==> config.mk <==
export PLATFORM = ihp-sg13g2
export DESIGN_NAME = decode_hazard_unit_flat
export DESIGN_NICKNAME = d
export VERILOG_FILES = /design/src/rtl/hazard_pkg.sv /design/src/rtl/decode_hazard_unit_if.sv /design/src/rtl/hazard_cmp.sv /design/src/rtl/decode_hazard_unit.sv /design/src/flat_wrapper.sv
export SDC_FILE = /design/constraint.sdc
export NUM_CORES = 1
export LEC_CHECK = 0
export BUFFER_PORTS_ARGS = -buffer_cell sg13g2_buf_1
export CAP_MARGIN = 5
export CORE_UTILIZATION = 30
export CTS_CLUSTER_DIAMETER = 50
export DETAILED_ROUTE_END_ITERATION = 12
export GPL_TIMING_DRIVEN = 0
export PLACE_DENSITY = 0.59
export SYNTH_ARGS = -nofsm -noshare
export SYNTH_HDL_FRONTEND = slang
export SYNTH_SLANG_ARGS = --single-unit
==> constraint.sdc <==
create_clock -name clk -period 1.6 [get_ports clk]
set_input_delay 0.48 -clock clk [delete_from_list [all_inputs] [get_ports clk]]
set_output_delay 0.48 -clock clk [all_outputs]
set_load 0.005 [all_outputs]
==> src/rtl/hazard_pkg.sv <==
// hazard_pkg
//   Shared types and constants for the decode-stage hazard unit and its
//   neighbours (decode, regFile_bypass).
//   - entry_t   : one tracked in-flight instruction {valid, rd, regwrt, is_load}
//   - DEF_DEPTH : default number of tracked stages between decode and write-back
//   - DEF_NREG  : default architectural register count
//   - sat_inc16 : saturating 16-bit increment used by the stall counter
package hazard_pkg;

   localparam int unsigned DEF_DEPTH = 3;
   localparam int unsigned DEF_NREG  = 8;

   // Widest register index an entry can carry (register files up to 256 entries).
   // Narrower indices are zero-extended on capture and compare.
   localparam int unsigned REG_W_MAX = 8;

   typedef struct packed {
      logic                 valid;
      logic [REG_W_MAX-1:0] rd;
      logic                 regwrt;
      logic                 is_load;
   } entry_t;

   function automatic logic [15:0] sat_inc16(input logic [15:0] v);
      return (v == 16'hFFFF) ? v : v + 16'd1;
   endfunction

endpackage

==> src/rtl/decode_hazard_unit_if.sv <==
// decode_hazard_unit_if
//   Decode-side bundle between the decoder (master) and the hazard unit (slave).
//   master drives : id_valid, id_rs, id_rs_used, id_rt, id_rt_used, id_rd,
//                   id_regwrt, id_is_load, flush
//   slave drives  : stall, bubble, wb_rd, wb_regwrt, stall_count, err
interface decode_hazard_unit_if
   import hazard_pkg::*;
#(
   parameter int unsigned NREG = DEF_NREG
);
   localparam int unsigned REG_W = $clog2(NREG);

   logic             id_valid;
   logic [REG_W-1:0] id_rs;
   logic             id_rs_used;
   logic [REG_W-1:0] id_rt;
   logic             id_rt_used;
   logic [REG_W-1:0] id_rd;
   logic             id_regwrt;
   logic             id_is_load;
   logic             flush;

   logic             stall;
   logic             bubble;
   logic [REG_W-1:0] wb_rd;
   logic             wb_regwrt;
   logic [15:0]      stall_count;
   logic             err;

   modport master (
      output id_valid, id_rs, id_rs_used, id_rt, id_rt_used, id_rd,
             id_regwrt, id_is_load, flush,
      input  stall, bubble, wb_rd, wb_regwrt, stall_count, err
   );

   modport slave (
      input  id_valid, id_rs, id_rs_used, id_rt, id_rt_used, id_rd,
             id_regwrt, id_is_load, flush,
      output stall, bubble, wb_rd, wb_regwrt, stall_count, err
   );

endinterface

==> src/rtl/hazard_cmp.sv <==
// hazard_cmp
//   Combinational writer match of one tracked entry against both decode sources.
//   ent        : tracked entry
//   rs/rs_used : source 1 index and read flag
//   rt/rt_used : source 2 index and read flag
//   match      : entry is a live writer of a source that decode reads
//   load_match : match where the writer is a load
module hazard_cmp
   import hazard_pkg::*;
#(
   parameter int unsigned REG_W = 3
) (
   input  entry_t           ent,
   input  logic [REG_W-1:0] rs,
   input  logic             rs_used,
   input  logic [REG_W-1:0] rt,
   input  logic             rt_used,
   output logic             match,
   output logic             load_match
);

   logic rs_hit;
   logic rt_hit;

   always_comb begin
      rs_hit     = rs_used & (ent.rd == REG_W_MAX'(rs));
      rt_hit     = rt_used & (ent.rd == REG_W_MAX'(rt));
      match      = ent.valid & ent.regwrt & (rs_hit | rt_hit);
      load_match = match & ent.is_load;
   end

endmodule

==> src/rtl/decode_hazard_unit.sv <==
// decode_hazard_unit
//   Destination-tracking pipeline and RAW-hazard detector for the decode stage.
//   Carries each decoded RD/RegWrt down DEPTH stages to the register-file write
//   port and requests a stall when a decode source is still being produced.
//   clk, rst_n : pipeline clock (rising edge), asynchronous active-low reset
//   bus        : decode bundle (slave side), see decode_hazard_unit_if
//   Parameters : DEPTH (2..8), NREG (power of two), FWD (0 none, 1 ALU fwd),
//                WDOG (consecutive stall cycles that raise err)
module decode_hazard_unit
   import hazard_pkg::*;
#(
   parameter int unsigned DEPTH = DEF_DEPTH,
   parameter int unsigned NREG  = DEF_NREG,
   parameter int unsigned FWD   = 0,
   parameter int unsigned WDOG  = 2 * DEPTH
) (
   input logic                 clk,
   input logic                 rst_n,
   decode_hazard_unit_if.slave bus
);

   localparam int unsigned REG_W = $clog2(NREG);
   localparam int unsigned WD_W  = $clog2(WDOG + 1);

   // Without forwarding every stage but the write port can hazard (the
   // register-file bypass covers the write port). With ALU forwarding only a
   // load sitting in entry 0 can.
   localparam logic [DEPTH-1:0] NOFWD_MASK = {1'b0, {(DEPTH-1){1'b1}}};
   localparam logic [DEPTH-1:0] LOAD_MASK  = DEPTH'(1);

   entry_t            entry_q [DEPTH];
   entry_t            entry_d [DEPTH];
   logic [15:0]       stall_count_q, stall_count_d;
   logic [WD_W-1:0]   wdog_q, wdog_d;
   logic              err_q, err_d;

   logic [DEPTH-1:0]  match_w;
   logic [DEPTH-1:0]  load_w;
   logic              hazard;
   logic              stall;
   logic              bubble;

   for (genvar i = 0; i < DEPTH; i++) begin : g_cmp
      hazard_cmp #(
         .REG_W (REG_W)
      ) u_cmp (
         .ent        (entry_q[i]),
         .rs         (bus.id_rs),
         .rs_used    (bus.id_rs_used),
         .rt         (bus.id_rt),
         .rt_used    (bus.id_rt_used),
         .match      (match_w[i]),
         .load_match (load_w[i])
      );
   end

   assign hazard = (FWD != 0) ? |(load_w & LOAD_MASK) : |(match_w & NOFWD_MASK);
   // A flushed instruction is dead, so it never needs to wait.
   assign stall  = bus.id_valid & ~bus.flush & hazard;
   assign bubble = stall | bus.flush | ~bus.id_valid;

   always_comb begin
      entry_d[0] = '0;
      if (!bubble) begin
         entry_d[0] = '{valid:   1'b1,
                        rd:      REG_W_MAX'(bus.id_rd),
                        regwrt:  bus.id_regwrt,
                        is_load: bus.id_is_load};
      end
      // Older instructions drain every cycle, stalled or not.
      for (int unsigned i = 1; i < DEPTH; i++) begin
         entry_d[i] = entry_q[i-1];
      end
   end

   always_comb begin
      stall_count_d = stall ? sat_inc16(stall_count_q) : stall_count_q;
      wdog_d        = '0;
      if (stall) begin
         wdog_d = (wdog_q == WD_W'(WDOG)) ? wdog_q : wdog_q + 1'b1;
      end
      err_d = err_q | (wdog_d == WD_W'(WDOG));
   end

   always_ff @(posedge clk or negedge rst_n) begin
      if (!rst_n) begin
         entry_q       <= '{default: '0};
         stall_count_q <= '0;
         wdog_q        <= '0;
         err_q         <= 1'b0;
      end else begin
         entry_q       <= entry_d;
         stall_count_q <= stall_count_d;
         wdog_q        <= wdog_d;
         err_q         <= err_d;
      end
   end

   assign bus.stall       = stall;
   assign bus.bubble      = bubble;
   assign bus.wb_rd       = entry_q[DEPTH-1].rd[REG_W-1:0];
   assign bus.wb_regwrt   = entry_q[DEPTH-1].valid & entry_q[DEPTH-1].regwrt;
   assign bus.stall_count = stall_count_q;
   assign bus.err         = err_q;

endmodule

==> src/flat_wrapper.sv <==
// flat-port wrapper written by rule: the top's interface ports become plain ports
module decode_hazard_unit_flat import hazard_pkg::*;
#(
   parameter int unsigned DEPTH = DEF_DEPTH,
   parameter int unsigned NREG  = DEF_NREG,
   parameter int unsigned FWD   = 0,
   parameter int unsigned WDOG  = 2 * DEPTH
)
  (clk, rst_n, bus_id_valid, bus_id_rs, bus_id_rs_used, bus_id_rt, bus_id_rt_used, bus_id_rd, bus_id_regwrt, bus_id_is_load, bus_flush, bus_stall, bus_bubble, bus_wb_rd, bus_wb_regwrt, bus_stall_count, bus_err);
  decode_hazard_unit_if #(.NREG(NREG)) bus_i ();
  input logic clk;
  input logic rst_n;
  input wire logic [$bits(bus_i.id_valid)-1:0] bus_id_valid;
  input wire logic [$bits(bus_i.id_rs)-1:0] bus_id_rs;
  input wire logic [$bits(bus_i.id_rs_used)-1:0] bus_id_rs_used;
  input wire logic [$bits(bus_i.id_rt)-1:0] bus_id_rt;
  input wire logic [$bits(bus_i.id_rt_used)-1:0] bus_id_rt_used;
  input wire logic [$bits(bus_i.id_rd)-1:0] bus_id_rd;
  input wire logic [$bits(bus_i.id_regwrt)-1:0] bus_id_regwrt;
  input wire logic [$bits(bus_i.id_is_load)-1:0] bus_id_is_load;
  input wire logic [$bits(bus_i.flush)-1:0] bus_flush;
  output wire logic [$bits(bus_i.stall)-1:0] bus_stall;
  output wire logic [$bits(bus_i.bubble)-1:0] bus_bubble;
  output wire logic [$bits(bus_i.wb_rd)-1:0] bus_wb_rd;
  output wire logic [$bits(bus_i.wb_regwrt)-1:0] bus_wb_regwrt;
  output wire logic [$bits(bus_i.stall_count)-1:0] bus_stall_count;
  output wire logic [$bits(bus_i.err)-1:0] bus_err;
  assign bus_i.id_valid = bus_id_valid;
  assign bus_i.id_rs = bus_id_rs;
  assign bus_i.id_rs_used = bus_id_rs_used;
  assign bus_i.id_rt = bus_id_rt;
  assign bus_i.id_rt_used = bus_id_rt_used;
  assign bus_i.id_rd = bus_id_rd;
  assign bus_i.id_regwrt = bus_id_regwrt;
  assign bus_i.id_is_load = bus_id_is_load;
  assign bus_i.flush = bus_flush;
  assign bus_stall = bus_i.stall;
  assign bus_bubble = bus_i.bubble;
  assign bus_wb_rd = bus_i.wb_rd;
  assign bus_wb_regwrt = bus_i.wb_regwrt;
  assign bus_stall_count = bus_i.stall_count;
  assign bus_err = bus_i.err;
  decode_hazard_unit #(.DEPTH(DEPTH), .NREG(NREG), .FWD(FWD), .WDOG(WDOG)) u_core (.clk(clk), .rst_n(rst_n), .bus(bus_i));
endmodule
=== Word-level counts from Yosys, hierarchy flattened ===
Cells that the tools add are included.

* Bitwise operators: 19
* Reductions and logical operators: 2
* Add/subtract/negate cells: 2
* Mux-type cells: 3
* Equal/unequal tests: 7

{| class="wikitable"
|+ Operators with widths
! operator !! number
|-
| 8-bit by 3-bit == test with 1-bit output || 4
|-
| 16-bit by 1-bit adder with 16-bit output (second input constant) || 1
|-
| 16-bit == test (second input constant) || 1
|-
| 1-bit bitwise AND || 11
|-
| 11-bit 2-to-1 mux || 1
|-
| 3-bit == test (second input constant) || 2
|-
| 3-bit 2-to-1 mux || 2
|-
| 1-bit OR || 5
|-
| 3-bit by 1-bit adder with 3-bit output (second input constant) || 1
|-
| 1-bit inverter || 3
|-
| 2-bit AND reduction || 1
|-
| 2-bit OR reduction || 1
|}

* Logic and storage cells: 45
* Register bits: 45
* Output and inout bits: 23
* Input bits: 17

=== Depth between registers and ports, before layout ===
Gate-level depths: netlist of the first run.

* Depth in word-level cells: 9
* Gate-level depth with buffers: 8
* Mapped depth without buffers: 6

=== Hierarchy ===
A second synthesis of the first run with hierarchy kept.

* Cells, all modules: 154
* Area, all modules: 3024.6 um^2

{| class="wikitable"
|+ Modules (own cells, without submodules)
! module !! cells an instance !! area each (um^2) !! sequential area each (um^2) !! instances
|-
| decode_hazard_unit || 120 || 2647.2 || 1812.6 || 1
|-
| hazard_cmp || 17 || 188.7 || 0.0 || 2
|}

=== Least setup slack after synthesis of the first run ===
OpenSTA, ideal clock, no wires.

* Path kind: input-to-output
* From: input bus_id_rt[0]
* To: output bus_stall
* Setup slack: 0.015 ns
* Arrival time: 1.105 ns
* Data required time: 1.120 ns
* Stages on the path: 7
* Path buffers: 2
* Cell sequence: xnor2_1 > nand4_1 > a21oi_1 > o21ai_1 > buf_8 > buf_8 > inv_1

* Word-level cells in the longest chain between the ends: 6
* Elaborated cells on any way between the ends: 10
* Those cells by class: eq/ne: 2; bitwise: 7; reduce/logical: 1

{| class="wikitable"
|+ Ends and longest elaborated chain
! element !! line !! source
|-
| start, declared || flat_wrapper.sv:16 || <nowiki>input wire logic [$bits(bus_i.id_rt)-1:0] bus_id_rt;</nowiki>
|-
| 8-bit by 3-bit == test with 1-bit output || hazard_cmp.sv:27 || <nowiki>rt_hit = rt_used & (ent.rd == REG_W_MAX'(rt));</nowiki>
|-
| 1-bit bitwise AND || hazard_cmp.sv:27 ||
|-
| 1-bit OR || hazard_cmp.sv:28 || <nowiki>match = ent.valid & ent.regwrt & (rs_hit | rt_hit);</nowiki>
|-
| 1-bit bitwise AND || hazard_cmp.sv:28 ||
|-
| 2-bit OR reduction (*) || decode_hazard_unit.sv:57 || <nowiki>assign hazard = (FWD != 0) ? |(load_w & LOAD_MASK) : |(match_w & NOFWD_MASK);</nowiki>
|-
| 1-bit bitwise AND (*) || decode_hazard_unit.sv:59 || <nowiki>assign stall = bus.id_valid & ~bus.flush & hazard;</nowiki>
|-
| end, declared || flat_wrapper.sv:22 || <nowiki>output wire logic [$bits(bus_i.stall)-1:0] bus_stall;</nowiki>
|}

Mark *: on every way between the ends. The rest lies on a longest branch, timed or not.

=== Final worst setup path of the first run ===
* From: input bus_id_rt[2]
* To: output bus_stall

Same word-level chain as after synthesis.

==> results.txt, run 1 <==
Global Route Usage Sum: 4.30%
Finished Layout Cells: 207
part of the power in combinational logic: 6.0%
#FFs+latches synth: 35
Max Root-Sink Buffers: 2
Worst EP arrival: 1.30 ns
max-fanout violation count: 0
# rows: 25
Sw Ratio: 15.0%
Ys Warns: 1
vias in the first global route: 1229
area of the multi-input gates: 0.00107 mm²
worst hold path class: flop to flop
Die W: 133 µm
clock power share: 23.9%
Post-synth top flop: dfrbpq_1
Setup Skew: 0.00230 ns
Largest stage delay, worst path: 0.18 ns
Syn Area/Cell: 21.5 µm²
Critical Path Start: bus_id_rt[2]
Area Overhead vs Synth: 30.8%
fillers: 573
DR WL/cell: 24.7 µm
Pwr per Cell Area: 460 mW/mm²
share of cells above drive strength 1: 21.7%
Worst Setup EP: bus_stall
I/O Buffers: 38
Slew Limit Fails: 0
RSZ-0062 raised after global routing: yes
Worst R2R Setup Slack: 0.09 ns
final hold violations: 0
final WL: 5120 µm
ANT cells: 0
WHS Path Cells: 0
vias per inst: 5.39
FF-to-FF Start: u_core.entry_d[15]
worst rel slew slack: 91.1%
min-delay src: u_core.entry_d[10]
Skew-Pair Late Insertion Delay: 0.22 ns
n_taps: 0
Max rail drop VDD: 2.27 mV
DP Area: 0.00323 mm²
drt pass-1 iters: 4
critical path's slowest cell: nand4_1
cells after synthesis: 134
Final GP Congestion: 0.452
Seq/Total Area, Yosys: 59.4%
DR iter-0 viols: 45
Max-Cap Viols: 0
final net count: 221
Root Buffer: buf_4
Syn Std Cell Area: 0.00289 mm²
leak pwr: 358 nW
grt ovf: 0
status: finished with violations
Mapped Nets: 151
CTS tree: done
vias: 1115
Fmax: 561 MHz
R2R Path End: u_core.bus.stall_count[13]
first-pass GRT wire length: 8120 µm
initial antenna violation count: 0
final hold slack: 0.206 ns
H-tree Lvls: 3
overall power: 1.74 mW
final setup fails: 2
post-placement cell count: 181
setup TNS: -0.229 ns
Cell Chain, Critical Path: buf_16 > xnor2_1 > nand4_1 > a21oi_2 > o21ai_1 > buf_8 > buf_16 > inv_8 > buf_8
crit-path max FO: 3
clk slew on worst S/H paths: 0.04 ns
failing checks: setup timing
critical path type: primary input to primary output
num ports: 40
DR DRC count: 0
CP top delay family: buffers and inverters
CP Data Required Time: 1.12 ns
number of cells on the critical path: 9
Detail Route Antenna Nets: 0
internal power: 1.48 mW
Num Clock Sinks: 35
final instance area: 0.00378 mm²
final worst slack: -0.181 ns
maximum number of pins on one net before global-route repair: 9
Critical Path Sink Type: primary output
die height: 133 µm
critical path buffer and inverter count: 5
Core Area: 0.00921 mm²
initial core utilization: 31.3%
Net Sw Power: 261 µW
Setup crit start kind: primary input
post-synth cell types: 24
Worst Reg-to-Reg Cells: 8
actual slew at the worst max-slew pin: 0.222 ns
CTS Buf Count: 9
Final Cycle Share: 111%
die area: 0.0177 mm²
DP Wirelength: 3580 µm
Seq pwr share: 70.1%
Reg area: 0.00171 mm²
post-layout min period: 1.78 ns
layer usage:
layer | wire length [µm] | vias up | global-route usage (%)
Metal5 | 0 | - | 0
Metal2 | 3060 | 484 | 12.1
Metal1 | - | 615 | -
Metal3 | 1950 | 16 | 5.73
Metal4 | 115 | 0 | 0.159
timing repair:
item | in CTS | in global routing
gates resized for setup | 38 | 6
gates cloned | 0 | 0
hold endpoints to repair | 0 | 0
setup buffers | 50 | 8
pin swaps | 13 | 7
setup endpoints to repair | 18 | 22
hold buffers | 0 | 0
layout make-up:
type                    instances  share of cell area (%)
plain buffers                   7                    3.41
clock buffers                   9                    3.46
clock inverters                 5                   0.721
inverters                       9                    1.63
multi-input cells              83                    28.4
flip-flops and latches         35                    45.4
repair buffers                 59                    17.0
synthesized netlist by cell type (2+ instances only):
library cell | n | share of area, %
inv_1 | 9 | 1.7
a21o_1 | 2 | 0.88
nor2_2 | 2 | 0.75
a21oi_1 | 3 | 0.94
nor4_2 | 3 | 2.3
dfrbpq_1 | 35 | 59
xnor2_1 | 18 | 9.1
nand2_1 | 9 | 2.3
nand4_1 | 6 | 2.3
buf_8 | 3 | 2.5
nor2_1 | 4 | 1.0
nand3_1 | 2 | 0.63
nor4_1 | 5 | 1.9
mux2_1 | 2 | 1.3
and2_1 | 6 | 1.9
xor2_1 | 9 | 4.5
buf_1 | 3 | 0.75
nor3_2 | 7 | 4.0
worst reg2reg max path: cells and delay by family (launching register included):
family                 cells  stage delay [ns]
AO/OA/AOI/OAI              2             0.24
XOR/XNOR                   1             0.11
buffers and inverters      2             0.29
flip-flops                 1             0.21
multiplexers               1             0.19
AND/OR/NAND/NOR            2             0.37
cells in the final DEF, fill, tap and decap left out, types with 2 or more instances in the layout:
cell and n:
a21o_1 2, a21oi_2 2, and2_1 6, buf_1 51, buf_16 5, buf_2 3, buf_4 11, buf_8 5
dfrbpq_1 35, inv_1 13, mux2_1 2, nand2_1 9, nand3_1 2, nand4_1 6, nor2_1 3, nor2_2 3
nor3_2 8, nor4_1 2, nor4_2 6, xnor2_1 18, xor2_1 9
through the flow:
stage	setup slack, ns	util (%)
global route	-0.236	41.0
global placement	-0.268	34.3
floorplan	0.0145	-
detailed placement	-0.735	35.1
CTS	-0.292	41.5
finish	-0.181	41.0
flip-flops by register name (all words and copies together) (netlist names):
| register | flops |
|---|---|
| u_core.wdog_q | 3 |
| u_core.bus.stall_count | 16 |
| u_core.entry_q | 2 |
| u_core.entry_d | 10 |
| u_core.bus.err | 1 |
| u_core.bus.wb_rd | 3 |
kinds of logic (layout without fill, tap and decap cells):
| kind of cell | count (synthesis) | in the layout | synth area share [%] |
|---|---|---|---|
| simple gates | 48 | 48 | 18.2 |
| flops | 35 | 35 | 59.4 |
| xor+xnor | 27 | 27 | 13.6 |
| buf+inv | 16 | 89 | 5.41 |
| compound gates | 6 | 6 | 2.14 |
| mux | 2 | 2 | 1.26 |
how the worst min path moves through the flow:
stage | endpoint | slack [ns]
2_1_floorplan | u_core.entry_d[10] | 0.19
3_5_place_dp | u_core.entry_q[10] | 0.20
5_1_grt | u_core.entry_q[10] | 0.22
6_report | u_core.entry_q[10] | 0.21
4_1_cts | u_core.entry_q[10] | 0.20
3_3_place_gp | u_core.entry_q[10] | 0.20
power by group through the flow:
| stage | Combinational [mW] | Clock (mW) | Sequential, mW |
|---|---|---|---|
| 2_1_floorplan | 0.0338 | 0 | 1.23 |
| 3_3_place_gp | 0.0722 | 0 | 1.23 |
| 3_5_place_dp | 0.0762 | 0 | 1.23 |
| 4_1_cts | 0.100 | 0.429 | 1.22 |
| 5_1_grt | 0.115 | 0.468 | 1.22 |
| 6_report | 0.103 | 0.415 | 1.22 |
Note: power is estimated with default switching activity, not from simulation.
==> inputs of run 2 (changes only) <==
PLACE_DENSITY = 0.57   (was 0.59)
RECOVER_POWER = 100   (was not set)
clock period = 1.86 ns   (was 1.6 ns; I/O delays follow)
==> run 2 against run 1 <==
Clock skew increased by 0.0038 ns. Worst hold slack worse by 0.00093 ns. Power fell by 14%. Die area stayed put. The run now ends clean.
==> results.txt, run 2 (synthesized netlist as in run 1, its figures left out) <==
actual slew at the worst max-slew pin: 0.246 ns (was 0.222 ns)
Worst R2R Setup Slack: 0.16 ns (was 0.09 ns)
Setup crit start kind: primary input (unchanged)
DR DRC count: 0 (unchanged)
max-fanout violation count: 0 (unchanged)
crit-path max FO: 4 (was 3)
cts hold-fix bufs: 0 (unchanged)
Slew Limit Fails: 0 (unchanged)
drt pass-1 iters: 4 (unchanged)
maximum number of pins on one net before global-route repair: 9 (unchanged)
final hold slack: 0.205 ns (was 0.206 ns)
worst rel slew slack: 90.2% (was 91.1%)
Pwr per Cell Area: 413 mW/mm² (was 460 mW/mm²)
post-layout min period: 1.83 ns
initial core utilization: 31.3% (unchanged)
first-pass GRT wire length: 7570 µm (was 8120 µm)
post-placement cell count: 182 (was 181)
grt ovf: 0 (unchanged)
worst hold path class: flop to flop (unchanged)
Skew-Pair Late Insertion Delay: 0.22 ns (about the same)
WHS Path Cells: 0 (unchanged)
vias: 1049 (was 1115)
overall power: 1.49 mW (was 1.74 mW)
critical path type: primary input to primary output (unchanged)
leak pwr: 371 nW (was 358 nW)
Worst Reg-to-Reg Cells: 10 (was 8)
most common cell after layout, fill and taps aside: buf_1 (unchanged)
Final GP Congestion: 0.539 (was 0.452)
Metal4 WL post-DR: 4 µm (was 115 µm)
H-tree Lvls: 3 (unchanged)
Detail Route Antenna Nets: 0 (unchanged)
max reg flops: 16 (unchanged)
status: finished clean (was finished with violations)
n_taps: 0 (unchanged)
Critical Path Start: bus_id_rt[2] (unchanged)
vias per inst: 5.22 (was 5.39)
ANT cells: 0 (unchanged)
Finished Layout Cells: 201 (was 207)
Setup Skew: 0.00605 ns (was 0.00230 ns)
die area: 0.0177 mm² (unchanged)
DR iter-0 viols: 19 (was 45)
final net count: 215 (was 221)
DP Wirelength: 3690 µm (was 3580 µm)
DR WL/cell: 23.6 µm (was 24.7 µm)
vias in the first global route: 1225 (was 1229)
Critical Path Sink Type: primary output (unchanged)
num ports: 40 (unchanged)
CP Data Required Time: 1.30 ns (was 1.12 ns)
Max rail drop VDD: 4.72 mV (was 2.27 mV)
Die W: 133 µm (unchanged)
routed length on Metal3: 2430 µm (was 1950 µm)
die height: 133 µm (unchanged)
final setup fails: 0 (was 2)
final WL: 4750 µm (was 5120 µm)
fillers: 570 (was 573)
Final Cycle Share: 98.4%
Max Root-Sink Buffers: 2 (unchanged)
Worst Setup EP: bus_stall (unchanged)
clk slew on worst S/H paths: 0.04 ns (about the same)
initial antenna violation count: 0 (unchanged)
share of cells above drive strength 1: 16.4% (was 21.7%)
Max-Cap Viols: 0 (unchanged)
CTS tree: done (unchanged)
final worst slack: 0.0305 ns (was -0.181 ns)
Area Overhead vs Synth: 24.9% (was 30.8%)
Core Area: 0.00921 mm² (unchanged)
Fmax: 547 MHz
WL Metal2: 2310 µm (was 3060 µm)
Num Clock Sinks: 35 (unchanged)
FF-to-FF Start: u_core.bus.stall_count[1] (was u_core.entry_d[15])
pre-CTS setup slack: -0.586 ns (was -0.735 ns)
R2R Path End: u_core.bus.stall_count[5] (was u_core.bus.stall_count[13])
# rows: 25 (unchanged)
commonest cells after routing, fill and taps aside: 50 x buf_1, 35 x dfrbpq_1, 18 x xnor2_1, 13 x inv_1, 10 x buf_4 (was 51 x buf_1, 35 x dfrbpq_1, 18 x xnor2_1, 13 x inv_1, 11 x buf_4)
Worst EP arrival: 1.27 ns (was 1.30 ns)
Root Buffer: buf_4 (unchanged)
Global Route Usage Sum: 4.10% (was 4.30%)
final hold violations: 0 (unchanged)
CTS Buf Count: 9 (unchanged)
I/O Buffers: 38 (unchanged)
RSZ-0062 raised after global routing: yes (unchanged)
-- run 2: cell types whose count changed in the layout (fill, tap and decap cells not counted), sizes merged --
cell,previous run,this run
buf,75,69
-- run 2: per-layer routing --
layer	up-vias	track usage [%]	share of wire, %
Metal1	603	-	-
Metal2	444	8.69	49
Metal3	2	7.77	51
Metal4	0	0	0.084
Metal5	-	0	0
-- run 2: through the flow --
step / setup TNS [ns] / utilization, % / area [µm²]
final: 0 / 39.2 / 3610
after global routing: -0.126 / 39.2 / 3610
after CTS: -0.209 / 40.6 / 3740
after detailed placement: -2.20 / 35.1 / 3240
after global placement: -0.288 / 34.3 / 3160
after floorplan: 0 / - / 2890
-- run 2: worst min-delay path by stage --
stage / to / startpoint
2_1_floorplan: u_core.entry_d[10] / u_core.entry_d[21]
3_3_place_gp: u_core.entry_q[10] / u_core.entry_d[10]
3_5_place_dp: u_core.entry_q[1] / u_core.entry_d[1]
4_1_cts: u_core.entry_q[1] / u_core.entry_d[1]
5_1_grt: u_core.entry_q[1] / u_core.entry_d[1]
6_report: u_core.entry_q[1] / u_core.entry_d[1]
-- run 2: timing repair --
| item | in CTS | in global routing |
|---|---|---|
| setup endpoints to repair | 2 | 2 |
| pin swaps | 8 | 4 |
| setup buffers | 10 | 1 |
| gates resized for setup | 29 | 2 |
| gates cloned | 0 | 0 |
-- run 2: report_power, final --
part	switching (mW)	internal [mW]	total (mW)
Clock	0.174	0.185	0.359
Sequential	0.0118	1.04	1.05
Combinational	0.0356	0.0454	0.0810
Total	0.221	1.27	1.49
-- run 2: critical path: stages --
cell     delay (ns)
buf_16         0.05
xnor2_1        0.08
nand4_1        0.13
a21oi_1        0.13
o21ai_1        0.13
buf_8          0.12
inv_8          0.02
buf_8          0.06
-- run 2: layout make-up --
class / instances / area [µm²] / share of cell area [%]
repair buffers: 54 / 572 / 15.9
inverters: 9 / 61.7 / 1.71
flip-flops and latches: 35 / 1710 / 47.6
plain buffers: 6 / 83.5 / 2.32
clock inverters: 5 / 27.2 / 0.755
clock buffers: 9 / 131 / 3.62
multi-input cells: 83 / 1020 / 28.2
==> inputs of run 3 (changes only) <==
ABC_AREA = 1   (was not set)
CORE_MARGIN = 22   (was not set)
PLACE_DENSITY = 0.56   (was 0.57)
==> run 3 against run 2 <==
The flow now finishes with violations (setup timing). Non-clock buffer count is 22 higher. Area after synthesis is 4.5% higher. Critical endpoint is now bus_bubble. Worst setup slack worse by 0.032 ns. Register-to-register slack worse by 0.07 ns. Clock power is 1% higher. Utilization is 0.53 points higher.
==> results.txt, run 3 <==
Seq/Total Area, Yosys: 56.8% (was 59.4%)
failing checks: setup timing
leak pwr: 386 nW (was 371 nW)
Core Area: 0.00981 mm² (was 0.00921 mm²)
critical path type: primary input to primary output (unchanged)
Mapped Nets: 190 (was 151)
DR iter-0 viols: 43 (was 19)
DP Wirelength: 4090 µm (was 3690 µm)
DR WL/cell: 22.4 µm (was 23.6 µm)
cells after synthesis: 173 (was 134)
Finished Layout Cells: 263 (was 201)
Worst EP arrival: 1.30 ns (was 1.27 ns)
vias per inst: 5.11 (was 5.22)
Area Overhead vs Synth: 29.0% (was 24.9%)
FF-to-FF Start: u_core.bus.stall_count[0] (was u_core.bus.stall_count[1])
Max rail drop VDD: 2.66 mV (was 4.72 mV)
Worst R2R Setup Slack: 0.09 ns (was 0.16 ns)
final worst slack: -0.00168 ns (was 0.0305 ns)
die area: 0.0208 mm² (was 0.0177 mm²)
Cell Chain, Critical Path: buf_8 > xnor2_1 > nand3_1 > o21ai_1 > nand3_1 > nand2_1 > nor2_1 > inv_2 > buf_2 (was buf_16 > xnor2_1 > nand4_1 > a21oi_1 > o21ai_1 > buf_8 > inv_8 > buf_8)
Pwr per Cell Area: 377 mW/mm² (was 413 mW/mm²)
final net count: 277 (was 215)
post-synth cell types: 19 (was 24)
Reg area: 0.00172 mm² (was 0.00171 mm²)
#FFs+latches synth: 35 (unchanged)
Ys Warns: 1 (unchanged)
actual slew at the worst max-slew pin: 0.235 ns (was 0.246 ns)
final hold violations: 0 (unchanged)
Setup crit start kind: primary input (unchanged)
Syn Std Cell Area: 0.00302 mm² (was 0.00289 mm²)
die height: 144 µm (was 133 µm)
Post-synth top flop: dfrbpq_1 (unchanged)
synth top area cells: dfrbpq_1 57%, nand3_1 6.6%, xnor2_1 6.3% (was dfrbpq_1 59%, xnor2_1 9.1%, xor2_1 4.5%)
WHS Path Cells: 0 (unchanged)
Fmax: 537 MHz (was 547 MHz)
clk slew on worst S/H paths: 0.04 ns (about the same)
DP Area: 0.00336 mm² (was 0.00324 mm²)
RSZ-0062 raised after global routing: yes (unchanged)
worst hold path class: flop to flop (unchanged)
Syn Area/Cell: 17.4 µm² (was 21.5 µm²)
Root Buffer: buf_4 (unchanged)
Global Route Usage Sum: 3.88% (was 4.10%)
Final GP Congestion: 0.481 (was 0.539)
H-tree Lvls: 3 (unchanged)
CP Data Required Time: 1.30 ns (about the same)
CTS Buf Count: 9 (unchanged)
grt ovf: 0 (unchanged)
Slew Limit Fails: 0 (unchanged)
initial core utilization: 30.8% (was 31.3%)
area of the multi-input gates: 0.00118 mm² (was 0.00102 mm²)
Final Cycle Share: 100% (was 98.4%)
ANT cells: 0 (unchanged)
Max-Cap Viols: 0 (unchanged)
first-pass GRT wire length: 8740 µm (was 7570 µm)
worst rel slew slack: 90.6% (was 90.2%)
Worst Reg-to-Reg Cells: 17 (was 10)
Critical Path Sink Type: primary output (unchanged)
cts hold-fix bufs: 0 (unchanged)
post-placement cell count: 220 (was 182)
Yosys top cell area share: 56.8% (was 59.4%)
drt pass-1 iters: 4 (unchanged)
critical path's slowest cell: nand3_1 (was nand4_1)
Skew-Pair Late Insertion Delay: 0.22 ns (about the same)
most instantiated cells after synthesis: 35 x dfrbpq_1, 25 x nand2_1, 22 x nand3_1 (was 35 x dfrbpq_1, 18 x xnor2_1, 9 x inv_1, 9 x nand2_1, 9 x xor2_1)
fillers: 626 (was 570)
Num Clock Sinks: 35 (unchanged)
min-delay src: u_core.entry_d[1] (unchanged)
Max Root-Sink Buffers: 2 (unchanged)
post-layout min period: 1.86 ns (was 1.83 ns)
Detail Route Antenna Nets: 0 (unchanged)
final WL: 5890 µm (was 4750 µm)
I/O Buffers: 38 (unchanged)
commonest cells after routing, fill and taps aside: 70 x buf_1, 32 x dfrbpq_1, 25 x nand2_1, 22 x nand3_1, 18 x inv_1 (was 50 x buf_1, 35 x dfrbpq_1, 18 x xnor2_1, 13 x inv_1, 10 x buf_4)
vias: 1343 (was 1049)
final instance area: 0.00389 mm² (was 0.00361 mm²)
max reg flops: 16 (unchanged)
Largest stage delay, worst path: 0.14 ns (was 0.13 ns)
maximum number of pins on one net before global-route repair: 9 (unchanged)
DR DRC count: 0 (unchanged)
max-fanout violation count: 0 (unchanged)
share of cells above drive strength 1: 16.0% (was 16.4%)
Critical Path Start: bus_id_rs[0] (was bus_id_rt[2])
vias in the first global route: 1347 (was 1225)
final setup fails: 1 (was 0)
# rows: 26 (was 25)
num ports: 40 (unchanged)
Setup Skew: 0.00299 ns (was 0.00605 ns)
CTS tree: done (unchanged)
initial antenna violation count: 0 (unchanged)
Die W: 144 µm (was 133 µm)
most common cell after layout, fill and taps aside: buf_1 (unchanged)
leading area contributor after synthesis: dfrbpq_1 (unchanged)
most frequent cell after synthesis: dfrbpq_1 (unchanged)
crit-path max FO: 4 (unchanged)
n_taps: 0 (unchanged)
most numerous cell on the critical path: nand3_1 (was buf_8)
status: finished with violations (was finished clean)
==> run 3: metal layers <==
metal	share of wire (%)	up-vias	wire length [µm]	GRT usage [%]
Metal1	-	763	-	-
Metal3	38	22	2230	5.36
Metal4	2.6	0	153	0
Metal5	0	-	0	0
Metal2	60	558	3510	10.9
==> run 3: critical path: cells and delay by family <==
| family | cells | cell delay [ns] |
|---|---|---|
| xor gates and xnor gates | 1 | 0.08 |
| AOI/OAI and AO/OA | 1 | 0.13 |
| and+or+nand+nor | 4 | 0.36 |
| buffers and inverters | 3 | 0.18 |
==> run 3: cell type report <==
type,count,share of cell area (%)
clock inverter,5,0.699
timing repair buffer,77,18.2
sequential,35,44.2
buffer,5,1.40
multi-input combinational,118,30.2
clock buffer,9,3.36
inverter,14,2.00
==> run 3: power by group <==
group | internal (mW) | switching (mW)
Combinational | 0.0379 | 0.0280
Sequential | 1.03 | 0.00652
Clock | 0.185 | 0.178
Total | 1.25 | 0.213
==> run 3: metrics by stage <==
stage | total power, mW | TNS [ns] | setup slack [ns] | hold WS (ns) | util (%)
4_1_cts | 1.47 | 0 | 0.00200 | 0.207 | 37.7
5_1_grt | 1.52 | -0.326 | -0.110 | 0.212 | 39.7
3_5_place_dp | 1.10 | -5.70 | -0.501 | 0.197 | 34.3
6_report | 1.47 | -0.00168 | -0.00168 | 0.207 | 39.7
3_3_place_gp | 1.10 | -2.73 | -0.368 | 0.196 | 33.6
2_1_floorplan | 1.07 | 0 | 0.0395 | 0.193 | -
==> run 3: what timing repair did <==
action,4_1_cts,5_1_grt
pin swaps,15,13
setup buffers,15,15
gates resized for setup,14,10
setup endpoints to repair,16,13
==> run 3: kinds of logic (layout without fill, tap and decap cells) <==
family	Yosys count	count (layout)	share of synthesized area (%)
AND/OR/NAND/NOR	89	89	26.5
flip-flops	35	35	56.8
buffers and inverters	20	110	4.57
XOR/XNOR	19	19	9.14
AO/OA/AOI/OAI	10	10	3.01
==> run 3: worst paths after layout <==
path | end
max in group asynchronous | u_core.wdog_q[2]
setup / recovery | bus_bubble
hold / removal | u_core.entry_q[1]
setup reg to reg | u_core.bus.stall_count[10]
min in group asynchronous | u_core.entry_q[1]
hold reg to reg | u_core.entry_q[1]
